--- config.mk ---
export PLATFORM = asap7
export DESIGN_NAME = debug_scan_reader
export DESIGN_NICKNAME = d
export VERILOG_FILES = /design/src/rtl/debug_pkg.sv /design/src/rtl/dbg_byte_stream_reg.sv /design/src/rtl/debug_scan_reader.sv
export SDC_FILE = /design/constraint.sdc
export NUM_CORES = 1
export LEC_CHECK = 0
export BUFFER_PORTS_ARGS = -buffer_cell BUFx4_ASAP7_75t_R
export CAP_MARGIN = 20
export CORE_ASPECT_RATIO = 0.5
export CORE_MARGIN = 1.2
export CORE_UTILIZATION = 60
export CORNER = TC
export DETAILED_ROUTE_END_ITERATION = 8
export PLACE_DENSITY_LB_ADDON = 0.12
export SLEW_MARGIN = 30
export SYNTH_ARGS = -nofsm -noshare
export SYNTH_HDL_FRONTEND = slang
export SYNTH_SLANG_ARGS = --single-unit
--- constraint.sdc ---
# times in ps, capacitances in fF
create_clock -name clk -period 643 [get_ports clk]
set_input_delay 96.45 -clock clk [delete_from_list [all_inputs] [get_ports clk]]
set_output_delay 96.45 -clock clk [all_outputs]
set_load 2 [all_outputs]
--- src/rtl/debug_pkg.sv ---
// debug_pkg: shared constants, reader FSM states and select-code map for the debug scan path
package debug_pkg;
  localparam logic [7:0] DBG_HDR = 8'hA5;
  localparam logic [7:0] SEL_L1 = 8'h1F;
  localparam logic [7:0] SEL_L2 = 8'h20;
  localparam int NUM_MEM_SLICES = 16;
  typedef enum logic [2:0] {IDLE, HDR, SET, WAIT, CAPT, SEND, CSUM} dbg_rd_state_t;
  function automatic logic [7:0] sel_map(input logic [4:0] idx);
    return (int'(idx) < NUM_MEM_SLICES) ? {3'b000, idx} : (int'(idx) == NUM_MEM_SLICES) ? SEL_L1 : SEL_L2;
  endfunction
endpackage

--- src/rtl/dbg_byte_stream_reg.sv ---
// dbg_byte_stream_reg: holds one stream byte with its last flag until the valid/ready transfer
module dbg_byte_stream_reg #(
  parameter int DATA_W = 8
) (
  input  logic              clk,
  input  logic              rst,
  input  logic              load,
  input  logic [DATA_W-1:0] load_data,
  input  logic              load_last,
  input  logic              clear,
  input  logic              tx_ready,
  output logic [DATA_W-1:0] tx_data,
  output logic              tx_valid,
  output logic              tx_last
);
  logic [DATA_W-1:0] data_q, data_d;
  logic valid_q, valid_d, last_q, last_d;
  logic rel;
  assign rel = valid_q && tx_ready;
  always_comb begin
    data_d = load ? load_data : data_q;
    valid_d = clear ? 1'b0 : load ? 1'b1 : rel ? 1'b0 : valid_q;
    last_d = clear ? 1'b0 : load ? load_last : rel ? 1'b0 : last_q;
  end
  always_ff @(posedge clk or posedge rst) begin
    if (rst) begin
      data_q <= '0;
      valid_q <= 1'b0;
      last_q <= 1'b0;
    end else begin
      data_q <= data_d;
      valid_q <= valid_d;
      last_q <= last_d;
    end
  end
  assign tx_data = data_q;
  assign tx_valid = valid_q;
  assign tx_last = last_q;
endmodule

--- src/rtl/debug_scan_reader.sv ---
// debug_scan_reader: sequences debug mux selects, captures each value and streams a framed, checksummed byte stream
module debug_scan_reader
  import debug_pkg::*;
#(
  parameter int DATA_W = 8,
  parameter int NUM_SEL = 18,
  parameter int SAMPLE_DELAY = 2
) (
  input  logic              clk,
  input  logic              rst,
  input  logic              start,
  input  logic              single_mode,
  input  logic [DATA_W-1:0] single_sel,
  input  logic              abort,
  output logic [DATA_W-1:0] cfg_out,
  output logic              cfg_en,
  input  logic [DATA_W-1:0] dbg_in,
  output logic [DATA_W-1:0] tx_data,
  output logic              tx_valid,
  input  logic              tx_ready,
  output logic              tx_last,
  output logic              busy,
  output logic              done
);
  dbg_rd_state_t state_q, state_d;
  logic [4:0] idx_q, idx_d, last_idx;
  logic [7:0] wait_q, wait_d;
  logic [DATA_W-1:0] csum_q, csum_d, sel_q, sel_d, cfg_out_q, cfg_out_d, ld_data;
  logic single_q, single_d, cfg_en_q, cfg_en_d, done_q, done_d;
  logic ld, ld_last, clr, xfer;
  assign xfer = tx_valid && tx_ready;
  assign last_idx = single_q ? 5'd0 : 5'(NUM_SEL - 1);
  always_comb begin
    state_d = state_q;
    idx_d = idx_q;
    wait_d = wait_q;
    csum_d = csum_q;
    single_d = single_q;
    sel_d = sel_q;
    ld = 1'b0;
    ld_data = csum_q;
    ld_last = 1'b0;
    clr = 1'b0;
    done_d = 1'b0;
    if (abort) begin
      state_d = IDLE;
      clr = 1'b1;
    end else begin
      case (state_q)
        IDLE: if (start) begin
          single_d = single_mode;
          sel_d = single_sel;
          csum_d = '0;
          idx_d = '0;
          ld = 1'b1;
          ld_data = DATA_W'(DBG_HDR);
          state_d = HDR;
        end
        HDR: state_d = xfer ? SET : HDR;
        SET: begin
          wait_d = '0;
          state_d = (SAMPLE_DELAY == 1) ? CAPT : WAIT;
        end
        WAIT: begin
          wait_d = wait_q + 8'd1;
          state_d = (wait_q == 8'(SAMPLE_DELAY - 2)) ? CAPT : WAIT;
        end
        CAPT: begin
          ld = 1'b1;
          ld_data = dbg_in;
          csum_d = csum_q ^ dbg_in;
          state_d = SEND;
        end
        SEND: if (xfer) begin
          if (idx_q == last_idx) begin
            ld = 1'b1;
            ld_last = 1'b1;
            state_d = CSUM;
          end else begin
            idx_d = idx_q + 5'd1;
            state_d = SET;
          end
        end
        CSUM: if (xfer) begin
          done_d = 1'b1;
          state_d = IDLE;
        end
        default: state_d = IDLE;
      endcase
    end
    cfg_en_d = (state_d == SET);
    cfg_out_d = cfg_en_d ? (single_q ? sel_q : DATA_W'(sel_map(idx_d))) : cfg_out_q;
  end
  always_ff @(posedge clk or posedge rst) begin
    if (rst) begin
      state_q <= IDLE;
      idx_q <= '0;
      wait_q <= '0;
      csum_q <= '0;
      single_q <= 1'b0;
      sel_q <= '0;
      cfg_out_q <= '0;
      cfg_en_q <= 1'b0;
      done_q <= 1'b0;
    end else begin
      state_q <= state_d;
      idx_q <= idx_d;
      wait_q <= wait_d;
      csum_q <= csum_d;
      single_q <= single_d;
      sel_q <= sel_d;
      cfg_out_q <= cfg_out_d;
      cfg_en_q <= cfg_en_d;
      done_q <= done_d;
    end
  end
  dbg_byte_stream_reg #(.DATA_W(DATA_W)) u_stream (
    .clk(clk),
    .rst(rst),
    .load(ld),
    .load_data(ld_data),
    .load_last(ld_last),
    .clear(clr),
    .tx_ready(tx_ready),
    .tx_data(tx_data),
    .tx_valid(tx_valid),
    .tx_last(tx_last)
  );
  assign cfg_out = cfg_out_q;
  assign cfg_en = cfg_en_q;
  assign busy = (state_q != IDLE);
  assign done = done_q;
endmodule
==> results of run 1 <==
## final cells by class
type	instances	area, um2	share of cell area
Inverter	43	1.97	0.0384
Timing Repair Buffer	47	5.22	0.102
Multi-Input combinational cell	191	19.6	0.383
Clock buffer	6	0.714	0.0139
Clock inverter	1	0.0729	0.00142
Tap cell	42	1.22	0.0239
Tie cell	53	2.32	0.0452
Sequential cell	53	20.1	0.392
## Yosys cell counts
| library cell | n |
|---|---|
| AO33x2 | 1 |
| NOR2x2 | 1 |
| INVx2 | 3 |
| NOR2x1 | 6 |
| NAND2x2 | 1 |
| XNOR2x2 | 1 |
| OAI21x1 | 6 |
| NAND2x1 | 31 |
| OR2x2 | 7 |
| AO22x1 | 2 |
| AND4x1 | 5 |
| XOR2x2 | 1 |
| BUFx12f | 1 |
| AOI21x1 | 14 |
| AND2x2 | 7 |
| INVx1 | 39 |
| DFFASRHQNx1 | 53 |
| OA211x2 | 15 |
| NAND3x2 | 1 |
| INVx3 | 1 |
| NAND3x1 | 2 |
| TIEHIx1 | 1 |
| OA22x2 | 2 |
| BUFx3 | 2 |
| AO21x1 | 7 |
| OA21x2 | 28 |
| BUFx2 | 10 |
| OR4x1 | 6 |
| AND5x1 | 4 |
| AOI22x1 | 5 |
| AND3x1 | 21 |
| OR5x1 | 2 |
| BUFx6f | 2 |
| OR3x1 | 15 |
## layer usage
layer  share of wire  vias up  track usage
M7                 0        -            0
M6                 0        0            0
M5             0.035        0       0.0301
M4              0.11       37       0.0322
M3              0.48      230        0.170
M2              0.36     1702        0.194
M1                 -     1162            -
## report_power, final
| part | switching (mW) | internal [mW] |
|---|---|---|
| Combinational | 0.0430 | 0.0530 |
| Sequential | 0.0222 | 0.111 |
| Clock | 0.0306 | 0.0214 |
## critical path: cells and delay by family, from the launching register on
family / cells / cell delay, ps
flops: 1 / 110
compound gates: 3 / 88
simple gates: 3 / 106
buf+inv: 2 / 80
## state kept, by name, indices dropped and copies added, names as in the netlist
signal             cells
cfg_en                 1
cfg_out                8
csum_q                 8
done                   1
idx_q                  5
sel_q                  8
single_q               1
state_q                3
u_stream.tx_data       8
u_stream.tx_last       1
u_stream.tx_valid      1
wait_q                 8
## worst paths after layout
| kind | cells past startpoint | to | slack (ps) | startpoint |
|---|---|---|---|---|
| setup / recovery | 8 | cfg_out[0]$_DFFE_PP0P_ | 238 | state_q[0]$_DFF_PP0_ |
| hold / removal | 2 | state_q[0]$_DFF_PP0_ | 53 | rst |
| setup reg to reg | 8 | cfg_out[0]$_DFFE_PP0P_ | 238 | state_q[0]$_DFF_PP0_ |
| hold reg to reg | 1 | cfg_out[6]$_DFFE_PP0P_ | 55 | cfg_out[6]$_DFFE_PP0P_ |
| max in group asynchronous | 4 | cfg_out[4]$_DFFE_PP0P_ | 495 | rst |
| min in group clk | 1 | cfg_out[6]$_DFFE_PP0P_ | 55 | cfg_out[6]$_DFFE_PP0P_ |
## kinds of logic (layout without fill, tap and decap cells)
logic type	after synthesis	count (layout)	share of synthesized area
flops	53	53	0.465
other cells	1	53	0.00101
buf+inv	58	97	0.0790
compound gates	80	80	0.208
xor+xnor	2	2	0.00743
simple gates	109	109	0.239
==> flow_metrics.env, run 1 <==
export IMPL_syn_area_um2=43.2
export IMPL_final_cell_mix="DFFASRHQNx1, TIEHIx1, BUFx4"
export IMPL_fin_area_um2=51.2
export IMPL_post_cts_setup_buffers=0
export IMPL_dp_cells=429
export IMPL_cp_end_kind="flip-flop"
export IMPL_critPathMaxStageDelay_ps=110
export IMPL_io_buffers=42
export IMPL_clk_insertion_delay_late_ps=60
export IMPL_die_area_um2=121
export IMPL_wl_m3_um=396
export IMPL_cts_root_buf="BUFx4"
export IMPL_wl_m2_um=297
export IMPL_fp_dieW_um=14.4
export IMPL_ys_warnings_count=1
export IMPL_grt_remaining_overflow=0
export IMPL_cts_sinks=53
export IMPL_rows=21
export IMPL_fmax_ghz=2.47
export IMPL_crit_chain="INVx1, AND5x1, AO21x1, NAND3x1, NAND2x2, INVx3, OA211x2, AOI22x1"
export IMPL_avgSynthCellArea_um2=0.143
export IMPL_cts_hold_buf=0
export IMPL_post_drt_via_cell_ratio=7.18
export IMPL_fin_skew_ps=3.64
export IMPL_status="finished, final reports clean"
export IMPL_die_y_um=8.40
export IMPL_grt_max_degree=24
export IMPL_synth_seq_area_share=0.465
export IMPL_cp_start_kind="flip-flop"
export IMPL_wl_m4_um=94
export IMPL_finalCritPeriodShare=0.630
export IMPL_io_pins=43
export IMPL_grt_pass1_vias=2904
export IMPL_yosysTopAreaCell="DFFASRHQNx1"
export IMPL_route_detailed_drc=0
export IMPL_cts_inserted_buffers=5
export IMPL_critPathSlowestCell="DFFASRHQNx1"
export IMPL_grt_setup_unrepaired="no"
export IMPL_yosys_cell_types_count=34
export IMPL_placed_cell_area_um2=50.5
export IMPL_tritoncts="built"
export IMPL_place_ws_ps=241
export IMPL_fill_cells=351
export IMPL_crit_path_max_fanout=13
export IMPL_grt_pass1_wl_mm=1.35
export IMPL_criticalPathCategory="flip-flop to flip-flop"
export IMPL_synth_seq_cells=53
export IMPL_p_per_area_nw_per_um2=5500
export IMPL_hold_class="input port to asynchronous set/reset pin"
export IMPL_whs_ps=52.6
export IMPL_antenna_cells=0
export IMPL_synth_top_area_share=0.465
export IMPL_gp_congestion=0.564
export IMPL_tns_ps=0
export IMPL_wl_per_cell_um=1.88
export IMPL_setup_viol_count_final=0
export IMPL_fp_coreArea_um2=67.7
export IMPL_synthCells=303
export IMPL_hpwl_um=625
export IMPL_layout_setup_ws_ps=238
export IMPL_finalCriticalPeriod_ps=405
export IMPL_relSlewSlack=0.436
export IMPL_dr_pass1_iters=4
export IMPL_synth_area_leaders="DFFASRHQNx1, OA21x2, NAND2x1"
export IMPL_drive_above_1_share=0.315
export IMPL_initial_core_util=0.638
export IMPL_worstMarginPinSlew_ps=181
export IMPL_ir_drop_mv=2.48
export IMPL_first_iter_violations=88
export IMPL_drv_cap=0
export IMPL_htree_levels=2
export IMPL_final_max_slew_viol_count=0
export IMPL_worst_setup_hold_path_clk_slew_ps=27
export IMPL_layout_area_overhead_vs_synth_pct=18.7
export IMPL_fin_util=0.757
export IMPL_instances_no_fill=436
export IMPL_nets=416
export IMPL_p_leak_nw=37.5
export IMPL_clockBufferDepth=2
export IMPL_report_power_total_mw=0.282
export IMPL_worst_endpoint_arrival_ps=446
export IMPL_required_ps=684
export IMPL_detail_route_antenna_nets=0
export IMPL_via_count=3131
export IMPL_hold_viol=0
export IMPL_grtUsageTotal=0.0866
export IMPL_ctsResizeCount=0
export IMPL_wl_um=818
(Power assumes the default switching activity.)
==> run 2, diff against run 1 <==
Settings changed: ABC_AREA from default to 1, CORE_UTILIZATION 60 to 53.
Clock period 643 ps to 350 ps, I/O delays scaled along.
==> run 2 against run 1 <==
Wire length increased by 6.2%. Sequential power increased by 81%. Fmax increased by 22%. Critical endpoint is now u_stream.tx_data[3]$_DFFE_PP0P_. Largest cell class is now multi-input gates.
==> flow_metrics.env, run 2 <==
export IMPL_status="finished, final reports clean"
export IMPL_io_pins=43
export IMPL_grt_pass1_wl_mm=1.47
export IMPL_intPower_mw=0.355
export IMPL_worst_setup_hold_path_clk_slew_ps=27
export IMPL_worstMarginPinSlew_ps=123
export IMPL_layout_commonest_cell="INVx1"
export IMPL_htree_levels=2
export IMPL_async_reset_ff_frac=1.00
export IMPL_fp_dieW_um=15.9
export IMPL_yosysTopAreaCell="DFFASRHQNx1"
export IMPL_tns_ps=0
export IMPL_cp_start_kind="flip-flop"
export IMPL_path_buf_inv=1
export IMPL_hpwl_um=689
export IMPL_io_buffers=42
export IMPL_grt_setup_unrepaired="no"
export IMPL_critPathSlowestCell="DFFASRHQNx1"
export IMPL_die_y_um=9.15
export IMPL_fin_util=0.644
export IMPL_grt_remaining_overflow=0
export IMPL_regArea_um2=20.1
export IMPL_fp_coreArea_um2=87.1
export IMPL_clk_insertion_delay_late_ps=59
export IMPL_synth_seq_cells=53
export IMPL_nets=477
export IMPL_yosys_cell_types_count=28
export IMPL_crit_top_cell="AO21x1"
export IMPL_post_cts_setup_buffers=0
export IMPL_cp_top_family="flip-flops"
export IMPL_tritoncts="built"
export IMPL_net_switching_power_mw=0.197
export IMPL_ir_drop_mv=2.54
export IMPL_rows=24
export IMPL_die_area_um2=146
export IMPL_cts_root_buf="BUFx4"
export IMPL_cts_inserted_buffers=5
export IMPL_via_count=3244
export IMPL_final_max_slew_viol_count=0
export IMPL_criticalPathCategory="flip-flop to flip-flop"
export IMPL_power_share_sequential=0.440
export IMPL_instances_no_fill=503
export IMPL_multi_input_area_um2=23.3
export IMPL_synth_area_leaders="DFFASRHQNx1, NAND2x1, NOR2x1"
export IMPL_critPathMaxStageDelay_ps=101
export IMPL_crit_path_max_fanout=17
export IMPL_detail_route_antenna_nets=0
export IMPL_layout_area_overhead_vs_synth_pct=16.1
export IMPL_sw_frac_of_total=0.357
export IMPL_syn_area_um2=48.3
export IMPL_post_drt_via_cell_ratio=6.45
export IMPL_synth_top_flop_cell="DFFASRHQNx1"
export IMPL_cts_sinks=53
export IMPL_final_cell_mix="INVx1, DFFASRHQNx1, TIEHIx1"
export IMPL_drv_cap=0
export IMPL_avgSynthCellArea_um2=0.134
export IMPL_setup_viol_count_final=0
export IMPL_cp_end_kind="flip-flop"
export IMPL_crit_chain="NAND2x2, AO21x1, NOR2x1, INVx1, AO32x1, AO21x1"
export IMPL_hold_class="input port to asynchronous set/reset pin"
export IMPL_drive_above_1_share=0.264
export IMPL_wl_um=869
export IMPL_synth_seq_area_share=0.416
export IMPL_first_iter_violations=55
export IMPL_ctsResizeCount=0
export IMPL_grtUsageTotal=0.0769
export IMPL_crit_cells=6
export IMPL_fin_skew_ps=3.25
export IMPL_clockBufferDepth=2
export IMPL_cts_hold_buf=0
export IMPL_wl_per_cell_um=1.73
export IMPL_worst_endpoint_arrival_ps=375
export IMPL_initial_core_util=0.555
export IMPL_gp_congestion=0.589
export IMPL_grt_pass1_vias=3149
export IMPL_r2r_cells=6
export IMPL_synth_most_common_cell="INVx1"
export IMPL_synth_commonest_cells="INVx1, DFFASRHQNx1, NAND2x1, NOR2x1, AND3x1"
export IMPL_finalCriticalPeriod_ps=332
export IMPL_grt_max_degree=28
export IMPL_dp_cells=496
export IMPL_p_per_area_nw_per_um2=9840
export IMPL_finalCritPeriodShare=0.948
export IMPL_fill_cells=508
export IMPL_route_detailed_drc=0
export IMPL_synthCells=360
export IMPL_antenna_cells=0
export IMPL_p_leak_nw=39.7
export IMPL_ys_warnings_count=1
export IMPL_combPwrFrac=0.393
export IMPL_fmax_ghz=3.01
export IMPL_synth_top_area_share=0.416
export IMPL_report_power_total_mw=0.552
export IMPL_required_ps=393
export IMPL_p_clk_frac=0.167
export IMPL_hold_viol=0
export IMPL_dr_pass1_iters=4
export IMPL_relSlewSlack=0.614
## run 2: power groups by stage
stage	combinational, mW	sequential [mW]	clock, mW
after floorplan	0.170	0.239	0
after global placement	0.216	0.247	0
after detailed placement	0.218	0.247	0
after CTS	0.219	0.243	0.0942
after global routing	0.229	0.246	0.0996
final	0.217	0.243	0.0922
## run 2: stage by stage
stage	instance area (um2)	hold slack [ps]	worst slack, ps
2_1_floorplan	50.6	63.2	57.3
3_3_place_gp	55.4	70.9	24.8
3_5_place_dp	55.4	71.3	20.2
4_1_cts	56.1	18.9	21.7
5_1_grt	56.1	16.7	8.06
6_report	56.1	20.3	18.2
## run 2: path summary, 6_finish.rpt
kind                                              endpoint  slack [ps]              startpoint
min in group clk                      sel_q[7]$_DFFE_PP0P_          20           single_sel[7]
max in group asynchronous            wait_q[3]$_DFFE_PP0P_         238                     rst
max reg2reg                u_stream.tx_data[3]$_DFFE_PP0P_          18    state_q[1]$_DFF_PP0_
min reg2reg                         cfg_out[3]$_DFFE_PP0P_          70  cfg_out[3]$_DFFE_PP0P_
min                        u_stream.tx_data[7]$_DFFE_PP0P_          20                     rst
max                        u_stream.tx_data[3]$_DFFE_PP0P_          18    state_q[1]$_DFF_PP0_
## run 2: cells by family after synthesis
kind of cell / synth area share
compound gates: 0.170
buf+inv: 0.102
simple gates: 0.311
flops: 0.416
other cells: 0.000905
## run 2: cell type report
| type | instances | share of cell area |
|---|---|---|
| Inverter | 69 | 0.0577 |
| Multi-Input combinational cell | 223 | 0.415 |
| Sequential cell | 53 | 0.358 |
| Tap cell | 48 | 0.0249 |
| Timing Repair Buffer | 50 | 0.0899 |
| Clock buffer | 7 | 0.0135 |
| Tie cell | 53 | 0.0413 |
## run 2: per-layer routing
layer / track usage / wire (um) / up-vias
M7: 0 / 0 / -
M6: 0 / 0 / 0
M5: 0.0198 / 25 / 2
M4: 0.0312 / 91 / 34
M3: 0.142 / 392 / 176
M2: 0.183 / 358 / 1763
M1: - / - / 1269
==> run 3, diff against run 2 <==
Settings changed: CORE_UTILIZATION 53 to 42, MAX_ROUTING_LAYER from default to M5.
==> run 3 against run 2 <==
Critical endpoint is now cfg_out[4]$_DFFE_PP0P_. Via count is 0.31% higher. Register-to-register slack better by 2 ps. Non-clock buffer count stayed put. Sequential cell count stayed put. Critical path depth is 3 higher. Largest power group unchanged. Critical path type unchanged. Clock skew is 0.11 ps higher. Global-route usage is 0.61 points higher. Count of clock-buffer cells in the layout stayed put. Worst setup slack better by 2.5 ps. Die area is 21% higher.
==> flow_metrics.env, run 3 (synthesized netlist as in run 2, its figures left out) <==
export IMPL_die_y_um=9.99
export IMPL_crit_chain="INVx2, NAND3x1, AOI21x1, OAI21x1, NAND2x2, NOR2x2, NAND2x2, AND2x2, AOI21x1"
export IMPL_nets=477
export IMPL_startpoint="idx_q[0]$_DFF_PP0_"
export IMPL_hold_class="input port to flip-flop"
export IMPL_whs_ps=20.0
export IMPL_cp_end_kind="flip-flop"
export IMPL_p_leak_nw=39.7
export IMPL_hold_viol=0
export IMPL_detail_route_antenna_nets=0
export IMPL_worstHoldStart="single_sel[6]"
export IMPL_critPathSlowestCell="DFFASRHQNx1"
export IMPL_via_count=3254
export IMPL_fin_skew_ps=3.36
export IMPL_ir_drop_mv=2.32
export IMPL_gp_congestion=0.580
export IMPL_layout_area_overhead_vs_synth_pct=16.4
export IMPL_hpwl_um=698
export IMPL_relSlewSlack=0.521
export IMPL_io_buffers=42
export IMPL_grt_pass1_vias=3039
export IMPL_cts_root_buf="BUFx4"
export IMPL_htree_levels=2
export IMPL_cts_sinks=53
export IMPL_grtUsageTotal=0.0830
export IMPL_antenna_cells=0
export IMPL_clk_insertion_delay_late_ps=58
export IMPL_wl_per_cell_um=1.72
export IMPL_finalCriticalPeriod_ps=329
export IMPL_initial_core_util=0.439
export IMPL_ctsResizeCount=0
export IMPL_hold_depth=2
export IMPL_critPathMaxStageDelay_ps=98
export IMPL_cts_inserted_buffers=5
export IMPL_path_buf_inv=1
export IMPL_wl_m4_um=62
export IMPL_drive_above_1_share=0.264
export IMPL_final_max_slew_viol_count=0
export IMPL_cp_start_kind="flip-flop"
export IMPL_route_detailed_drc=0
export IMPL_criticalPathCategory="flip-flop to flip-flop"
export IMPL_final_cell_mix="INVx1, DFFASRHQNx1, TIEHIx1"
export IMPL_drv_cap=0
export IMPL_wl_m2_um=399
export IMPL_io_pins=43
export IMPL_grt_pass1_wl_mm=1.46
export IMPL_crit_path_max_fanout=11
export IMPL_wl_um=876
export IMPL_setup_viol_count_final=0
export IMPL_die_area_um2=176
export IMPL_timing_rr_end="cfg_out[4]$_DFFE_PP0P_"
export IMPL_worst_endpoint_arrival_ps=370
export IMPL_worst_setup_hold_path_clk_slew_ps=28
export IMPL_worstMarginPinSlew_ps=153
export IMPL_grt_max_degree=34
export IMPL_fill_cells=599
export IMPL_grt_remaining_overflow=0
export IMPL_fp_dieW_um=17.6
export IMPL_cts_hold_buf=0
export IMPL_clockBufferDepth=2
export IMPL_status="finished, final reports clean"
export IMPL_p_per_area_nw_per_um2=9790
export IMPL_post_cts_setup_buffers=0
export IMPL_fp_coreArea_um2=110
export IMPL_r2r_cells=9
export IMPL_layout_commonest_cell="INVx1"
export IMPL_grt_setup_unrepaired="no"
export IMPL_finalCritPeriodShare=0.941
export IMPL_post_drt_via_cell_ratio=6.39
export IMPL_rows=27
export IMPL_r2r_start="idx_q[0]$_DFF_PP0_"
export IMPL_tns_ps=0
export IMPL_cp_top_family="simple AND/OR/NAND/NOR gates"
export IMPL_required_ps=391
export IMPL_r2r_slack_ps=21
export IMPL_dr_pass1_iters=3
export IMPL_first_iter_violations=82
export IMPL_worstHoldEndpoint="sel_q[6]$_DFFE_PP0P_"
export IMPL_fmax_ghz=3.04
export IMPL_tritoncts="built"
export IMPL_wl_m3_um=389
## run 3: cell counts in the layout (fill, tap and decap cells not counted)
No cell type changed its count.
## run 3: per-stage QoR
| step | util | cells | area [um2] | total power, mW | worst slack (ps) |
|---|---|---|---|---|---|
| global route | 0.511 | 509 | 56.3 | 0.575 | 7.23 |
| detailed placement | 0.504 | 502 | 55.5 | 0.465 | 20.3 |
| finish | 0.511 | 509 | 56.3 | 0.551 | 20.7 |
| floorplan | - | 412 | 50.6 | 0.409 | 57.3 |
| global placement | 0.504 | 502 | 55.5 | 0.463 | 24.5 |
| CTS | 0.511 | 509 | 56.3 | 0.556 | 19.7 |
## run 3: final cells by class
class / count / area, um2 / share of cell area
multi-input cells: 223 / 23.3 / 0.413
clock buffers: 7 / 0.758 / 0.0135
well taps: 54 / 1.57 / 0.0280
repair buffers: 50 / 5.04 / 0.0896
tie cells: 53 / 2.32 / 0.0412
inverters: 69 / 3.24 / 0.0575
flip-flops and latches: 53 / 20.1 / 0.357
## run 3: power by group
| part | switching [mW] | internal (mW) | total (mW) |
|---|---|---|---|
| Combinational | 0.106 | 0.111 | 0.218 |
| Sequential | 0.0360 | 0.205 | 0.241 |
| Clock | 0.0539 | 0.0385 | 0.0924 |
| Total | 0.196 | 0.355 | 0.551 |
## run 3: layer usage
layer  GRT usage  share of wire
M2         0.164           0.46
M3         0.113           0.44
M4        0.0218          0.071
M5        0.0136          0.027
M6             -              0
M7             -              0
## run 3: worst max path at each step
stage,endpoint,cells after the start
2_1_floorplan,cfg_out[4]$_DFFE_PP0P_,10
3_3_place_gp,cfg_out[4]$_DFFE_PP0P_,9
3_5_place_dp,cfg_out[4]$_DFFE_PP0P_,9
4_1_cts,cfg_out[3]$_DFFE_PP0P_,9
5_1_grt,cfg_out[3]$_DFFE_PP0P_,9
6_report,cfg_out[4]$_DFFE_PP0P_,9
